[src/rtl/cpu54_pkg.sv]
// Shared definitions for the CPU54 front end: pc_sel encodings, vectors,
// sequencer FSM states and the next-PC select payload.
package cpu54_pkg;

  localparam int unsigned XLEN  = 32;
  localparam int unsigned SELW  = 3;
  localparam int unsigned IDXW  = 26;

  localparam logic [SELW-1:0] PCSEL_SEQ  = 3'd0;
  localparam logic [SELW-1:0] PCSEL_BR   = 3'd1;
  localparam logic [SELW-1:0] PCSEL_J    = 3'd2;
  localparam logic [SELW-1:0] PCSEL_JR   = 3'd3;
  localparam logic [SELW-1:0] PCSEL_ERET = 3'd4;

  localparam logic [XLEN-1:0] DEF_RESET_VECTOR = 32'h0040_0000;
  localparam logic [XLEN-1:0] DEF_EXC_VECTOR   = 32'h0040_0004;

  typedef enum logic [1:0] {
    ST_BOOT = 2'd0,
    ST_RUN  = 2'd1,
    ST_HOLD = 2'd2
  } seq_state_e;

  typedef struct packed {
    logic [XLEN-1:0] next_pc;
    logic            take_exc;
    logic            addr_err;
  } npc_sel_t;

endpackage

[src/rtl/npc_sequencer_if.sv]
// Decode/regfile/imem-facing bundle of the PC sequencer.
interface npc_sequencer_if;
  import cpu54_pkg::*;

  logic            stall;
  logic [SELW-1:0] pc_sel;
  logic            br_taken;
  logic [XLEN-1:0] br_offset;
  logic [IDXW-1:0] instr_index;
  logic [XLEN-1:0] rs_data;
  logic [XLEN-1:0] epc_in;
  logic            exc_req;
  logic [XLEN-1:0] pc;
  logic            fetch_en;
  logic [XLEN-1:0] link_addr;
  logic            epc_wr;
  logic [XLEN-1:0] epc_val;
  logic            addr_err;

  modport master (
    output stall, pc_sel, br_taken, br_offset, instr_index, rs_data, epc_in, exc_req,
    input  pc, fetch_en, link_addr, epc_wr, epc_val, addr_err
  );

  modport slave (
    input  stall, pc_sel, br_taken, br_offset, instr_index, rs_data, epc_in, exc_req,
    output pc, fetch_en, link_addr, epc_wr, epc_val, addr_err
  );
endinterface

[src/rtl/npc_mux.sv]
// Combinational next-PC target computation and priority select.
module npc_mux
  import cpu54_pkg::*;
#(
  parameter logic [XLEN-1:0] EXC_VECTOR = DEF_EXC_VECTOR
) (
  input  logic [XLEN-1:0] pc,
  input  logic [SELW-1:0] pc_sel,
  input  logic            br_taken,
  input  logic [XLEN-1:0] br_offset,
  input  logic [IDXW-1:0] instr_index,
  input  logic [XLEN-1:0] rs_data,
  input  logic [XLEN-1:0] epc_in,
  input  logic            exc,
  output npc_sel_t        sel_c,
  output logic [XLEN-1:0] link_addr
);

  logic [XLEN-1:0] pc_plus4;
  logic [XLEN-1:0] br_target;
  logic [XLEN-1:0] j_target;
  logic            jr_misaligned;
  logic            take_exc;

  assign pc_plus4      = pc + XLEN'(4);
  assign br_target     = pc_plus4 + (br_offset << 2);
  assign j_target      = {pc_plus4[XLEN-1:XLEN-4], instr_index, 2'b00};
  assign jr_misaligned = (pc_sel == PCSEL_JR) && (rs_data[1:0] != 2'b00);
  assign take_exc      = exc | jr_misaligned;
  assign link_addr     = pc_plus4;

  // Exception entry outranks every pc_sel source; unknown encodings fall to SEQ.
  always_comb begin
    sel_c          = '0;
    sel_c.take_exc = take_exc;
    sel_c.addr_err = jr_misaligned;
    sel_c.next_pc  = pc_plus4;
    if (take_exc) begin
      sel_c.next_pc = EXC_VECTOR;
    end else begin
      case (pc_sel)
        PCSEL_ERET: sel_c.next_pc = epc_in;
        PCSEL_JR:   sel_c.next_pc = rs_data;
        PCSEL_J:    sel_c.next_pc = j_target;
        PCSEL_BR:   if (br_taken) sel_c.next_pc = br_target;
        default:    sel_c.next_pc = pc_plus4;
      endcase
    end
  end

endmodule

[src/rtl/npc_sequencer.sv]
// CPU54 program-counter sequencer: owns the PC, stalls for mul/div and
// defers exceptions that arrive while stalled.
module npc_sequencer
  import cpu54_pkg::*;
#(
  parameter logic [XLEN-1:0] RESET_VECTOR = DEF_RESET_VECTOR,
  parameter logic [XLEN-1:0] EXC_VECTOR   = DEF_EXC_VECTOR
) (
  input logic            clk,
  input logic            rst,
  npc_sequencer_if.slave bus
);

  seq_state_e      state, state_n;
  npc_sel_t        npc_c;
  logic [XLEN-1:0] link_c;
  logic            advance_c;
  logic            exc_pend;
  logic [XLEN-1:0] pend_pc;
  logic [XLEN-1:0] pc_q;
  logic            epc_wr_q;
  logic [XLEN-1:0] epc_val_q;
  logic            addr_err_q;

  // The cycle stall drops in HOLD already behaves as RUN, so both states advance alike.
  assign advance_c = (state != ST_BOOT) && !bus.stall;

  npc_mux #(
    .EXC_VECTOR (EXC_VECTOR)
  ) u_npc_mux (
    .pc          (pc_q),
    .pc_sel      (bus.pc_sel),
    .br_taken    (bus.br_taken),
    .br_offset   (bus.br_offset),
    .instr_index (bus.instr_index),
    .rs_data     (bus.rs_data),
    .epc_in      (bus.epc_in),
    .exc         (bus.exc_req | exc_pend),
    .sel_c       (npc_c),
    .link_addr   (link_c)
  );

  always_ff @(posedge clk or posedge rst) begin
    if (rst) state <= ST_BOOT;
    else     state <= state_n;
  end

  always_comb begin
    state_n = state;
    case (state)
      ST_BOOT: state_n = ST_RUN;
      ST_RUN:  if (bus.stall)  state_n = ST_HOLD;
      ST_HOLD: if (!bus.stall) state_n = ST_RUN;
      default: state_n = ST_BOOT;
    endcase
  end

  // PC, EPC report and the deferred-exception capture.
  always_ff @(posedge clk or posedge rst) begin
    if (rst) begin
      pc_q       <= RESET_VECTOR;
      epc_wr_q   <= 1'b0;
      epc_val_q  <= '0;
      addr_err_q <= 1'b0;
      exc_pend   <= 1'b0;
      pend_pc    <= '0;
    end else begin
      epc_wr_q   <= 1'b0;
      addr_err_q <= 1'b0;
      if (advance_c) begin
        pc_q <= npc_c.next_pc;
        if (npc_c.take_exc) begin
          epc_wr_q   <= 1'b1;
          epc_val_q  <= exc_pend ? pend_pc : pc_q;
          addr_err_q <= npc_c.addr_err;
        end
        exc_pend <= 1'b0;
      end else if (state != ST_BOOT && bus.exc_req && !exc_pend) begin
        exc_pend <= 1'b1;
        pend_pc  <= pc_q;
      end
    end
  end

  assign bus.pc        = pc_q;
  assign bus.fetch_en  = advance_c;
  assign bus.link_addr = link_c;
  assign bus.epc_wr    = epc_wr_q;
  assign bus.epc_val   = epc_val_q;
  assign bus.addr_err  = addr_err_q;

endmodule

[src/flat_wrapper.sv]
// flat-port wrapper written by rule: the top's interface ports become plain ports
module npc_sequencer_flat import cpu54_pkg::*;
#(
  parameter logic [XLEN-1:0] RESET_VECTOR = DEF_RESET_VECTOR,
  parameter logic [XLEN-1:0] EXC_VECTOR   = DEF_EXC_VECTOR
)
  (clk, rst, bus_stall, bus_pc_sel, bus_br_taken, bus_br_offset, bus_instr_index, bus_rs_data, bus_epc_in, bus_exc_req, bus_pc, bus_fetch_en, bus_link_addr, bus_epc_wr, bus_epc_val, bus_addr_err);
  npc_sequencer_if bus_i ();
  input logic clk;
  input logic rst;
  input wire logic [$bits(bus_i.stall)-1:0] bus_stall;
  input wire logic [$bits(bus_i.pc_sel)-1:0] bus_pc_sel;
  input wire logic [$bits(bus_i.br_taken)-1:0] bus_br_taken;
  input wire logic [$bits(bus_i.br_offset)-1:0] bus_br_offset;
  input wire logic [$bits(bus_i.instr_index)-1:0] bus_instr_index;
  input wire logic [$bits(bus_i.rs_data)-1:0] bus_rs_data;
  input wire logic [$bits(bus_i.epc_in)-1:0] bus_epc_in;
  input wire logic [$bits(bus_i.exc_req)-1:0] bus_exc_req;
  output wire logic [$bits(bus_i.pc)-1:0] bus_pc;
  output wire logic [$bits(bus_i.fetch_en)-1:0] bus_fetch_en;
  output wire logic [$bits(bus_i.link_addr)-1:0] bus_link_addr;
  output wire logic [$bits(bus_i.epc_wr)-1:0] bus_epc_wr;
  output wire logic [$bits(bus_i.epc_val)-1:0] bus_epc_val;
  output wire logic [$bits(bus_i.addr_err)-1:0] bus_addr_err;
  assign bus_i.stall = bus_stall;
  assign bus_i.pc_sel = bus_pc_sel;
  assign bus_i.br_taken = bus_br_taken;
  assign bus_i.br_offset = bus_br_offset;
  assign bus_i.instr_index = bus_instr_index;
  assign bus_i.rs_data = bus_rs_data;
  assign bus_i.epc_in = bus_epc_in;
  assign bus_i.exc_req = bus_exc_req;
  assign bus_pc = bus_i.pc;
  assign bus_fetch_en = bus_i.fetch_en;
  assign bus_link_addr = bus_i.link_addr;
  assign bus_epc_wr = bus_i.epc_wr;
  assign bus_epc_val = bus_i.epc_val;
  assign bus_addr_err = bus_i.addr_err;
  npc_sequencer #(.RESET_VECTOR(RESET_VECTOR), .EXC_VECTOR(EXC_VECTOR)) u_core (.clk(clk), .rst(rst), .bus(bus_i));
endmodule
[config.mk]
export PLATFORM = ihp-sg13g2
export DESIGN_NAME = npc_sequencer_flat
export DESIGN_NICKNAME = d
export VERILOG_FILES = /design/src/rtl/cpu54_pkg.sv /design/src/rtl/npc_sequencer_if.sv /design/src/rtl/npc_mux.sv /design/src/rtl/npc_sequencer.sv /design/src/flat_wrapper.sv
export SDC_FILE = /design/constraint.sdc
export NUM_CORES = 1
export LEC_CHECK = 0
export ABC_AREA = 1
export BUFFER_PORTS_ARGS = -buffer_cell sg13g2_buf_2
export CORE_MARGIN = 25
export CORE_UTILIZATION = 50
export DETAILED_ROUTE_END_ITERATION = 10
export GPL_TIMING_DRIVEN = 0
export PLACE_DENSITY = 0.75
export SLEW_MARGIN = 20
export SYNTH_ARGS = -nofsm -noshare
export SYNTH_HDL_FRONTEND = slang
export SYNTH_SLANG_ARGS = --single-unit
[constraint.sdc]
create_clock -name clk -period 4.5 [get_ports clk]
set_input_delay 1.35 -clock clk [delete_from_list [all_inputs] [get_ports clk]]
set_output_delay 1.35 -clock clk [all_outputs]
set_load 0.005 [all_outputs]
== After elaboration in Yosys (flattened, before gate mapping) ==
Index checks and enable logic that the tools add are counted.

* Output and inout port bits: 99
* Word-level logic and storage cells: 46
* Memories: 0
* Latch bits: 0
* Input port bits: 130
* Memory bits (writable): 0
* Bits in registers: 101
* Bits in read-only memories: 0

* Shift operators: 0
* Multiply operators: 0
* Div/mod/pow operators: 0
* Reduce and logical (&&, ||, !) cells: 13
* $add $sub $neg: 2
* Muxes and demuxes: 13
* Equality and inequality tests: 8
* Bitwise logic cells: 3
* $lt $le $gt $ge: 0

{| class="wikitable"
|+ Operator list
! operator !! number
|-
| 32-bit one-hot mux with 4 select lines || 1
|-
| 32-bit 2-to-1 mux || 3
|-
| 32-bit by 3-bit adder with 32-bit output (second input constant) || 1
|-
| 32-bit adder || 1
|-
| 3-bit by 2-bit equality test with 1-bit output (second input constant) || 2
|-
| 1-bit 2-to-1 mux || 6
|-
| 2-bit one-hot mux with 3 select lines || 1
|-
| 2-bit AND reduction || 3
|-
| 2-bit nonzero test || 3
|-
| 1-bit logical AND || 4
|-
| 2-bit 2-to-1 mux || 2
|-
| 2-bit != test (second input constant) || 2
|-
| 3-bit by 1-bit equality test with 1-bit output (second input constant) || 1
|-
| 3-bit equality test (second input constant) || 1
|-
| 2-bit by 1-bit equality test with 1-bit output (second input constant) || 1
|-
| 2-bit equality test (second input constant) || 1
|-
| 1-bit zero test || 2
|-
| 2-bit zero test || 1
|-
| 1-bit OR || 2
|-
| 1-bit NOT || 1
|}

== Depth between registers and ports, before layout ==
Gate-level depths: netlist (run 1).

* Word-level depth: 5
* Mapped depth: 42

== By module ==
A second synthesis (run 1) with hierarchy kept.

* Cell total of the unflattened synthesis: 1067
* Area, all modules: 13534.9 um2

{| class="wikitable"
|+ Modules (own cells, without submodules)
! module !! area each (um2) !! seq. area each (um2) !! instances !! cells each
|-
| npc_sequencer || 8589.4 || 4947.9 || 1 || 500
|-
| npc_mux || 4945.5 || 0.0 || 1 || 567
|}

== Least setup slack after synthesis (run 1) ==
No wires, ideal clock.

* Path type: reg-to-output
* From: register u_core.pc_q[2] (netlist: u_core.bus.pc[2])
* To: output port bus_link_addr[31]
* Data arrival time: 2.702 ns
* Stages on the path, launching flop included: 25
* Setup slack: 0.448 ns
* Path buffers: 4
* Cells stage by stage: dfrbpq_1 > buf_8 > nand3_1 > buf_4 > nor2_2 > nand3_1 > nand2b_2 > nand2b_2 > nor2_2 > nand4_1 > nand3b_1 > buf_4 > nor3_2 > nand3_1 > nand2b_2 > nor2_2 > nand3_1 > nand3b_1 > buf_4 > nor2_2 > nand2_2 > nor3_2 > nand2_1 > xnor2_1 > inv_1

* Cells in the longest elaborated chain, start to end: 1

{| class="wikitable"
|+ Ends and longest elaborated chain
! what !! RTL line !! text
|-
| start, declared || npc_sequencer.sv:20 || <nowiki>logic [XLEN-1:0] pc_q;</nowiki>
|-
| start signal, assigned || npc_sequencer.sv:71 || <nowiki>pc_q <= npc_c.next_pc;</nowiki>
|-
| 32-bit by 3-bit adder with 32-bit output || npc_mux.sv:25 || <nowiki>assign pc_plus4 = pc + XLEN'(4);</nowiki>
|-
| end, declared || flat_wrapper.sv:21 || <nowiki>output wire logic [$bits(bus_i.link_addr)-1:0] bus_link_addr;</nowiki>
|}

Every way passes these cells.

== Final worst setup path (run 1) ==
Ends and elaborated chain as after synthesis.

==> metrics.md, run 1 <==
| Metric | Value |
|---|---|
| Minimum clock period after layout | `4.35 ns` |
| H-tree levels | `4` |
| Critical path required time | `3.15 ns` |
| Residual DRC | `0` |
| Synth Flop Type | `dfrbpq_1` |
| Non-Filler Instances | `1329` |
| Fin area | `16200 um^2` |
| Root Driver | `buf_8` |
| Max-fanout violation count | `1` |
| Util after Layout | `0.661` |
| Dpl hpwl | `32800 um` |
| Via count | `7931` |
| Tap Count | `0` |
| Maxcap violations | `0` |
| Placed insts | `1260` |
| Nets | `1450` |
| Critical path class | `flop to output port` |
| Reg2Reg Depth | `47` |
| Cells after Synth | `975` |
| Tot Pwr | `3.47 mW` |
| Slew margin rel. | `0.826` |
| Clock Sinks | `101` |
| Worst Setup End Kind | `output port` |
| Share of cells above drive strength 1 | `0.219` |
| Worst R2R End | `u_core.bus.pc[31]$_DFFE_PP0P_` |
| RePlAce Congestion | `0.578` |
| Initial Utilization | `0.516` |
| Post-Syn Nets | `1105` |
| Post-synth top area share | `0.391` |
| Worst Hold End | `u_core.pend_pc[11]$_DFFE_PP0P_` |
| Die ar. | `43700 um^2` |
| Max stage delay on crit path | `0.19 ns` |
| Clock Pin Slew Worst Setup and Hold Paths | `0.03 ns` |
| Critical R2R Launch | `u_core.bus.pc[2]$_DFFE_PP0P_` |
| Antenna viol nets, final | `0` |
| Crit Path Max Fanout | `4` |
| GR peak layer | `Metal2` |
| Failing checks | `fanout limit` |
| Insertion delay of the later-clocked pin in the worst-skew pair | `0.30 ns` |
| Worst R2R Setup Slack | `0.22 ns` |
| Synthesis Warnings | `1` |
| Syn Area/Cell | `13.0 um^2` |
| Critical Path AT | `3.00 ns` |
| Row cnt | `41` |
| Final WL | `39000 um` |
| Type of origin of the critical path | `flop` |
| Fmax | `230 MHz` |
| Total GRT Usage | `0.114` |
| Synthesized cell area | `12700 um^2` |
| Area grow syn2layout | `28.3%` |
| Power Density | `214 nW/um^2` |
| Diode count | `0` |
| Post-synthesis sequential area ratio | `0.391` |
| Leak pwr | `603 nW` |
| Metal2 usage | `0.284` |
| DRT iter0 DRCs | `572` |
| Final Cycle Share | `0.967` |
| Via/cell ratio | `5.97` |
| Outcome | `complete, but fails checks` |
| Die height | `209 um` |
| Actual slew at the worst max-slew pin | `0.437 ns` |
| Synth area leaders | `dfrbpq_1, nand2_1, o21ai_1` |
| Final hold vios | `0` |
| GRT Residual Overflow | `0` |
| Fill cells | `1359` |
| Worst VDD drop | `7.10 mV` |
| Hold Startpoint | `u_core.pend_pc[11]$_DFFE_PP0P_` |
| Cell with the most instances after synthesis | `nand2_1` |
| Post-cts hold buffer count | `0` |
| Final setup viols | `0` |
| Inserted Clock Buffers | `17` |
| Final setup TNS | `0 ns` |
| Wire per inst | `29.4 um` |
| Vias in the first global route | `7653` |
| Critical path's slowest cell | `dfrbpq_2` |
| Core ar. | `24500 um^2` |
| Top cells by count, synth | `nand2_1, o21ai_1, dfrbpq_1` |
| Count of pins over their slew limit | `0` |
| Die width | `209 um` |
| # port buffers | `225` |
| Yosys top cell by area | `dfrbpq_1` |
| Hold depth | `2` |
| Drt pass-1 iters | `5` |
| Boundary Pins | `229` |
| CTS tree | `built` |
| First-pass GRT wire length | `56200 um` |
| Skew final | `0.00775 ns` |
| Largest net degree at the start of global routing | `17` |
| Clock buffer depth | `2` |
| Metal3 usage | `0.176` |
| Initial antenna violation count | `0` |
| Cell variety after synth | `30` |
| Hold/Removal Path Class | `flop to flop` |
| Placed Area | `15100 um^2` |
| Metal4 Track Usage GR | `0.00737` |
| Synthesis-stage register bit count | `101` |
## per-stage QoR
stage	hold WS (ns)	setup slack, ns
3_3_place_gp	0.277	-0.0416
2_1_floorplan	0.268	0.448
6_report	0.289	0.148
5_1_grt	0.299	-0.0525
4_1_cts	0.290	0.0166
3_5_place_dp	0.280	-0.0994
## routing by layer
metal,routed length (um),vias up
Metal1,-,3987
Metal2,19700,3618
Metal3,16900,318
Metal4,2380,8
Metal5,48,-
## layout by cell type (no fill, tap or decap), types with 16 or more instances in the layout
master	count
a21oi_1	52
a22oi_1	31
buf_1	145
buf_16	16
buf_2	227
dfrbpq_1	98
inv_1	110
mux2_1	32
nand2_1	235
nand3_1	31
nand4_1	21
nor2_1	58
nor2b_1	25
o21ai_1	133
xnor2_1	32
## report_power, final
part           switching [mW]  internal [mW]
sequential             0.0899           1.57
clock                   0.257          0.539
combinational           0.590          0.427
## timing repair
item                       CTS  global route
setup endpoints to repair    6             6
setup buffers               30            16
pin swaps                    6            11
resized for setup            0             3
## final cells by class
class	instances	area (um^2)	share of cell area
sequential	101	4950	0.305
clock buffer	17	749	0.0462
timing repair buffer	327	2790	0.172
multi-input combinational	715	6680	0.411
buffer	50	396	0.0244
clock inverter	11	59.9	0.00369
inverter	108	608	0.0374
## worst max-delay path by stage
stage | slack (ns) | to | from
CTS | 0.02 | bus_link_addr[31] | u_core.bus.pc[2]$_DFFE_PP0P_
floorplan | 0.45 | bus_link_addr[31] | u_core.bus.pc[2]$_DFFE_PP0P_
finish | 0.15 | bus_link_addr[31] | u_core.bus.pc[2]$_DFFE_PP0P_
global placement | -0.04 | bus_link_addr[31] | u_core.bus.pc[2]$_DFFE_PP0P_
global route | -0.05 | bus_link_addr[31] | u_core.bus.pc[2]$_DFFE_PP0P_
detailed placement | -0.1 | bus_link_addr[31] | u_core.bus.pc[2]$_DFFE_PP0P_
## sequential cells by signal, summed over array words and instances, names as in the netlist
signal	count
u_core.bus.epc_val	32
u_core.bus.pc	32
u_core.pend_pc	32
u_core.state	2
u_core.bus.addr_err	1
u_core.bus.epc_wr	1
u_core.exc_pend	1
## critical path: cells and delay by family, from the launching register on
kind	cells	cell delay [ns]
flops	1	0.19
buf+inv	7	0.61
simple gates	18	1.80
xor+xnor	1	0.11
## kinds of logic after synthesis
kind of cell	Yosys count	synth area share
buffers and inverters	159	0.0812
xor gates and xnor gates	36	0.0413
DFF	101	0.391
muxes	32	0.0459
AOI/OAI and AO/OA	222	0.166
and+or+nand+nor	425	0.275
No activity file was read; power rests on OpenSTA's default activity.
==> inputs of run 2 (changes only) <==
--- a/config.mk
+++ b/config.mk
@@ -7,11 +7,13 @@
 export LEC_CHECK = 0
 export ABC_AREA = 1
 export BUFFER_PORTS_ARGS = -buffer_cell sg13g2_buf_2
-export CORE_MARGIN = 25
-export CORE_UTILIZATION = 50
+export CELL_PAD_IN_SITES_DETAIL_PLACEMENT = 1
+export CELL_PAD_IN_SITES_GLOBAL_PLACEMENT = 1
+export CORE_MARGIN = 17
+export CORE_UTILIZATION = 40
 export DETAILED_ROUTE_END_ITERATION = 10
 export GPL_TIMING_DRIVEN = 0
-export PLACE_DENSITY = 0.75
+export PLACE_DENSITY = 0.8
 export SLEW_MARGIN = 20
 export SYNTH_ARGS = -nofsm -noshare
 export SYNTH_HDL_FRONTEND = slang
==> run 2 against run 1 <==
The flow still finishes with violations (fanout limit). Register-to-register slack improved by 0.71 ns. Clock skew decreased by 0.0020 ns. Die area increased by 2.7%. Worst hold slack got worse by 0.00063 ns. Power increased by 0.52%. Clock-buffer cell count unchanged. Critical path type unchanged. Largest power group unchanged.
==> metrics.md, run 2 (synthesized netlist as in run 1, its figures left out) <==
| Metric | Value |
|---|---|
| Outcome | `complete, but fails checks` |
| Failing checks | `fanout limit` |
| Count of pins over their slew limit | `0 (unchanged)` |
| H-tree levels | `4 (unchanged)` |
| Area grow syn2layout | `27.5%` |
| Clock buffer depth | `2 (unchanged)` |
| Die ar. | `44900 um^2 (+2.7%)` |
| Final Cycle Share | `0.963 (-0.00413)` |
| GRT Residual Overflow | `0 (unchanged)` |
| RePlAce Congestion | `0.565 (-2.3%)` |
| Maxcap violations | `0 (unchanged)` |
| Worst VDD drop | `3.40 mV (-52%)` |
| Internal | `2.53 mW (-0.24%)` |
| Insertion delay of the later-clocked pin in the worst-skew pair | `0.30 ns (about the same)` |
| Clock Pin Slew Worst Setup and Hold Paths | `0.03 ns (about the same)` |
| DRT iter0 DRCs | `440 (-23%)` |
| Root Driver | `buf_8` |
| Boundary Pins | `229 (unchanged)` |
| Diode count | `0 (unchanged)` |
| Critical path's slowest cell | `dfrbpq_2` |
| Largest net degree at the start of global routing | `17 (unchanged)` |
| Drt pass-1 iters | `5 (unchanged)` |
| Row cnt | `46 (+12%)` |
| Inserted Clock Buffers | `17 (unchanged)` |
| Clock Sinks | `101 (unchanged)` |
| Combinational Power Share | `0.292 (about the same)` |
| Skew final | `0.00576 ns (-0.00200 ns)` |
| Initial Utilization | `0.411 (-0.105)` |
| Core ar. | `30800 um^2 (+25%)` |
| Total GRT Usage | `0.121 (+0.00717)` |
| Critical path class | `flop to output port` |
| Critical Path AT | `2.98 ns (-0.02 ns)` |
| Power Density | `216 nW/um^2 (+1.1%)` |
| Final WL | `41500 um (+6.4%)` |
| Crit Path Max Fanout | `4 (unchanged)` |
| Actual slew at the worst max-slew pin | `0.476 ns (+0.0394 ns)` |
| Clock Power Share | `0.232 (+0.003)` |
| Most frequent cells in the layout | `nand2_1, buf_2, o21ai_1` |
| Tap Count | `0 (unchanged)` |
| Via count | `7913 (-0.23%)` |
| Crit path buf inv count | `6 (-1)` |
| Max-fanout violation count | `1 (unchanged)` |
| RSZ-0062 raised after global routing | `yes` |
| Final setup viols | `0 (unchanged)` |
| Nets | `1437 (-0.90%)` |
| Max stage delay on crit path | `0.19 ns (about the same)` |
| Commonest non-fill, non-tap cell in the layout | `nand2_1` |
| Final hold vios | `0 (unchanged)` |
| Dpl hpwl | `35100 um (+7.2%)` |
| Type of origin of the critical path | `flop` |
| Leak pwr | `871 nW (+45%)` |
| # port buffers | `225 (unchanged)` |
| Sequential cell fraction of total power | `0.476 (-0.002)` |
| Share of cells above drive strength 1 | `0.221 (+0.00216)` |
| Via/cell ratio | `6.01 (+0.76%)` |
| Wire per inst | `31.6 um (+7.5%)` |
| First-pass GRT wire length | `60500 um (+7.7%)` |
| CP delay by family, top | `simple AND/OR/NAND/NOR gates` |
| Die width | `212 um (+1.3%)` |
| Fill cells | `2308 (+70%)` |
| Antenna viol nets, final | `0 (unchanged)` |
| Minimum clock period after layout | `4.33 ns (-0.0186 ns)` |
| Non-Filler Instances | `1316 (-0.98%)` |
| Vias in the first global route | `8232 (+7.6%)` |
| Critical path required time | `3.15 ns (about the same)` |
| Slew margin rel. | `0.810 (-0.0157)` |
| Residual DRC | `0 (unchanged)` |
| Switch share | `0.275 (+0.00545)` |
| Placed insts | `1260 (unchanged)` |
| Die height | `212 um (+1.3%)` |
| CTS tree | `built` |
| Psw | `961 uW (+2.6%)` |
| Worst Setup End Kind | `output port` |
| Fmax | `231 MHz (+0.43%)` |
| Final hold slack | `0.288 ns (-0.000635 ns)` |
| Hold/Removal Path Class | `flop to flop` |
| Initial antenna violation count | `0 (unchanged)` |
[run 2: worst min-delay path: stages (launching register included)]
cell and delay, ns:
dfrbpq_1 0.18, nand2_1 0.04, o21ai_1 0.04
[run 2: area by class of cell]
cell class | instances | area [um^2] | share of cell area
buffer | 50 | 396 | 0.0245
clock buffer | 17 | 749 | 0.0464
clock inverter | 11 | 59.9 | 0.00371
inverter | 108 | 608 | 0.0377
multi-input combinational | 715 | 6680 | 0.414
sequential | 101 | 4950 | 0.307
timing repair buffer | 314 | 2690 | 0.167
[run 2: stage by stage]
stage	TNS (ns)	power, mW	cell area, um^2	setup slack [ns]	util
2_1_floorplan	0	2.23	12700	0.448	-
4_1_cts	0	3.50	16000	0.00162	0.520
3_3_place_gp	-0.169	2.63	14700	-0.0895	0.477
6_report	0	3.49	16100	0.166	0.524
3_5_place_dp	-0.357	2.68	15100	-0.175	0.491
5_1_grt	-0.464	3.66	16100	-0.147	0.524
[run 2: routing by layer]
metal | routed length (um) | GRT usage | vias to the layer above
Metal1 | - | - | 3964
Metal5 | 0 | 0 | -
Metal2 | 21500 | 0.302 | 3748
Metal4 | 1970 | 0.00344 | 0
Metal3 | 18000 | 0.191 | 201
[run 2: what timing repair did]
| item | CTS | global route |
|---|---|---|
| setup endpoints to repair | 7 | 7 |
| pin swaps | 4 | 12 |
| hold buffers | 0 | 0 |
| setup buffers | 9 | 20 |
| gates resized for setup | 0 | 3 |
| endpoints found under the hold margin | 0 | 0 |
[run 2: worst paths after layout]
path | start | to | slack (ns) | depth (start not counted)
max in group asynchronous | rst | u_core.bus.pc[14]$_DFFE_PP0P_ | 2.28 | 6
min in group asynchronous | rst | u_core.pend_pc[0]$_DFFE_PP0P_ | 1.59 | 4
worst max-delay path | u_core.bus.pc[2]$_DFFE_PP0P_ | bus_link_addr[31] | 0.17 | 25
worst min register to register | u_core.pend_pc[16]$_DFFE_PP0P_ | u_core.pend_pc[16]$_DFFE_PP0P_ | 0.29 | 2
worst max register to register | u_core.bus.pc[2]$_DFFE_PP0P_ | u_core.bus.pc[31]$_DFFE_PP0P_ | 0.93 | 36
worst min-delay path | u_core.pend_pc[16]$_DFFE_PP0P_ | u_core.pend_pc[16]$_DFFE_PP0P_ | 0.29 | 2
[run 2: power by group through the flow]
stage | Clock (mW) | Combinational (mW) | Sequential (mW)
after CTS | 0.816 | 1.02 | 1.67
after global routing | 0.851 | 1.13 | 1.68
after global placement | 0 | 0.958 | 1.67
after detailed placement | 0 | 1.01 | 1.67
after floorplan | 0 | 0.569 | 1.66
final | 0.809 | 1.02 | 1.66
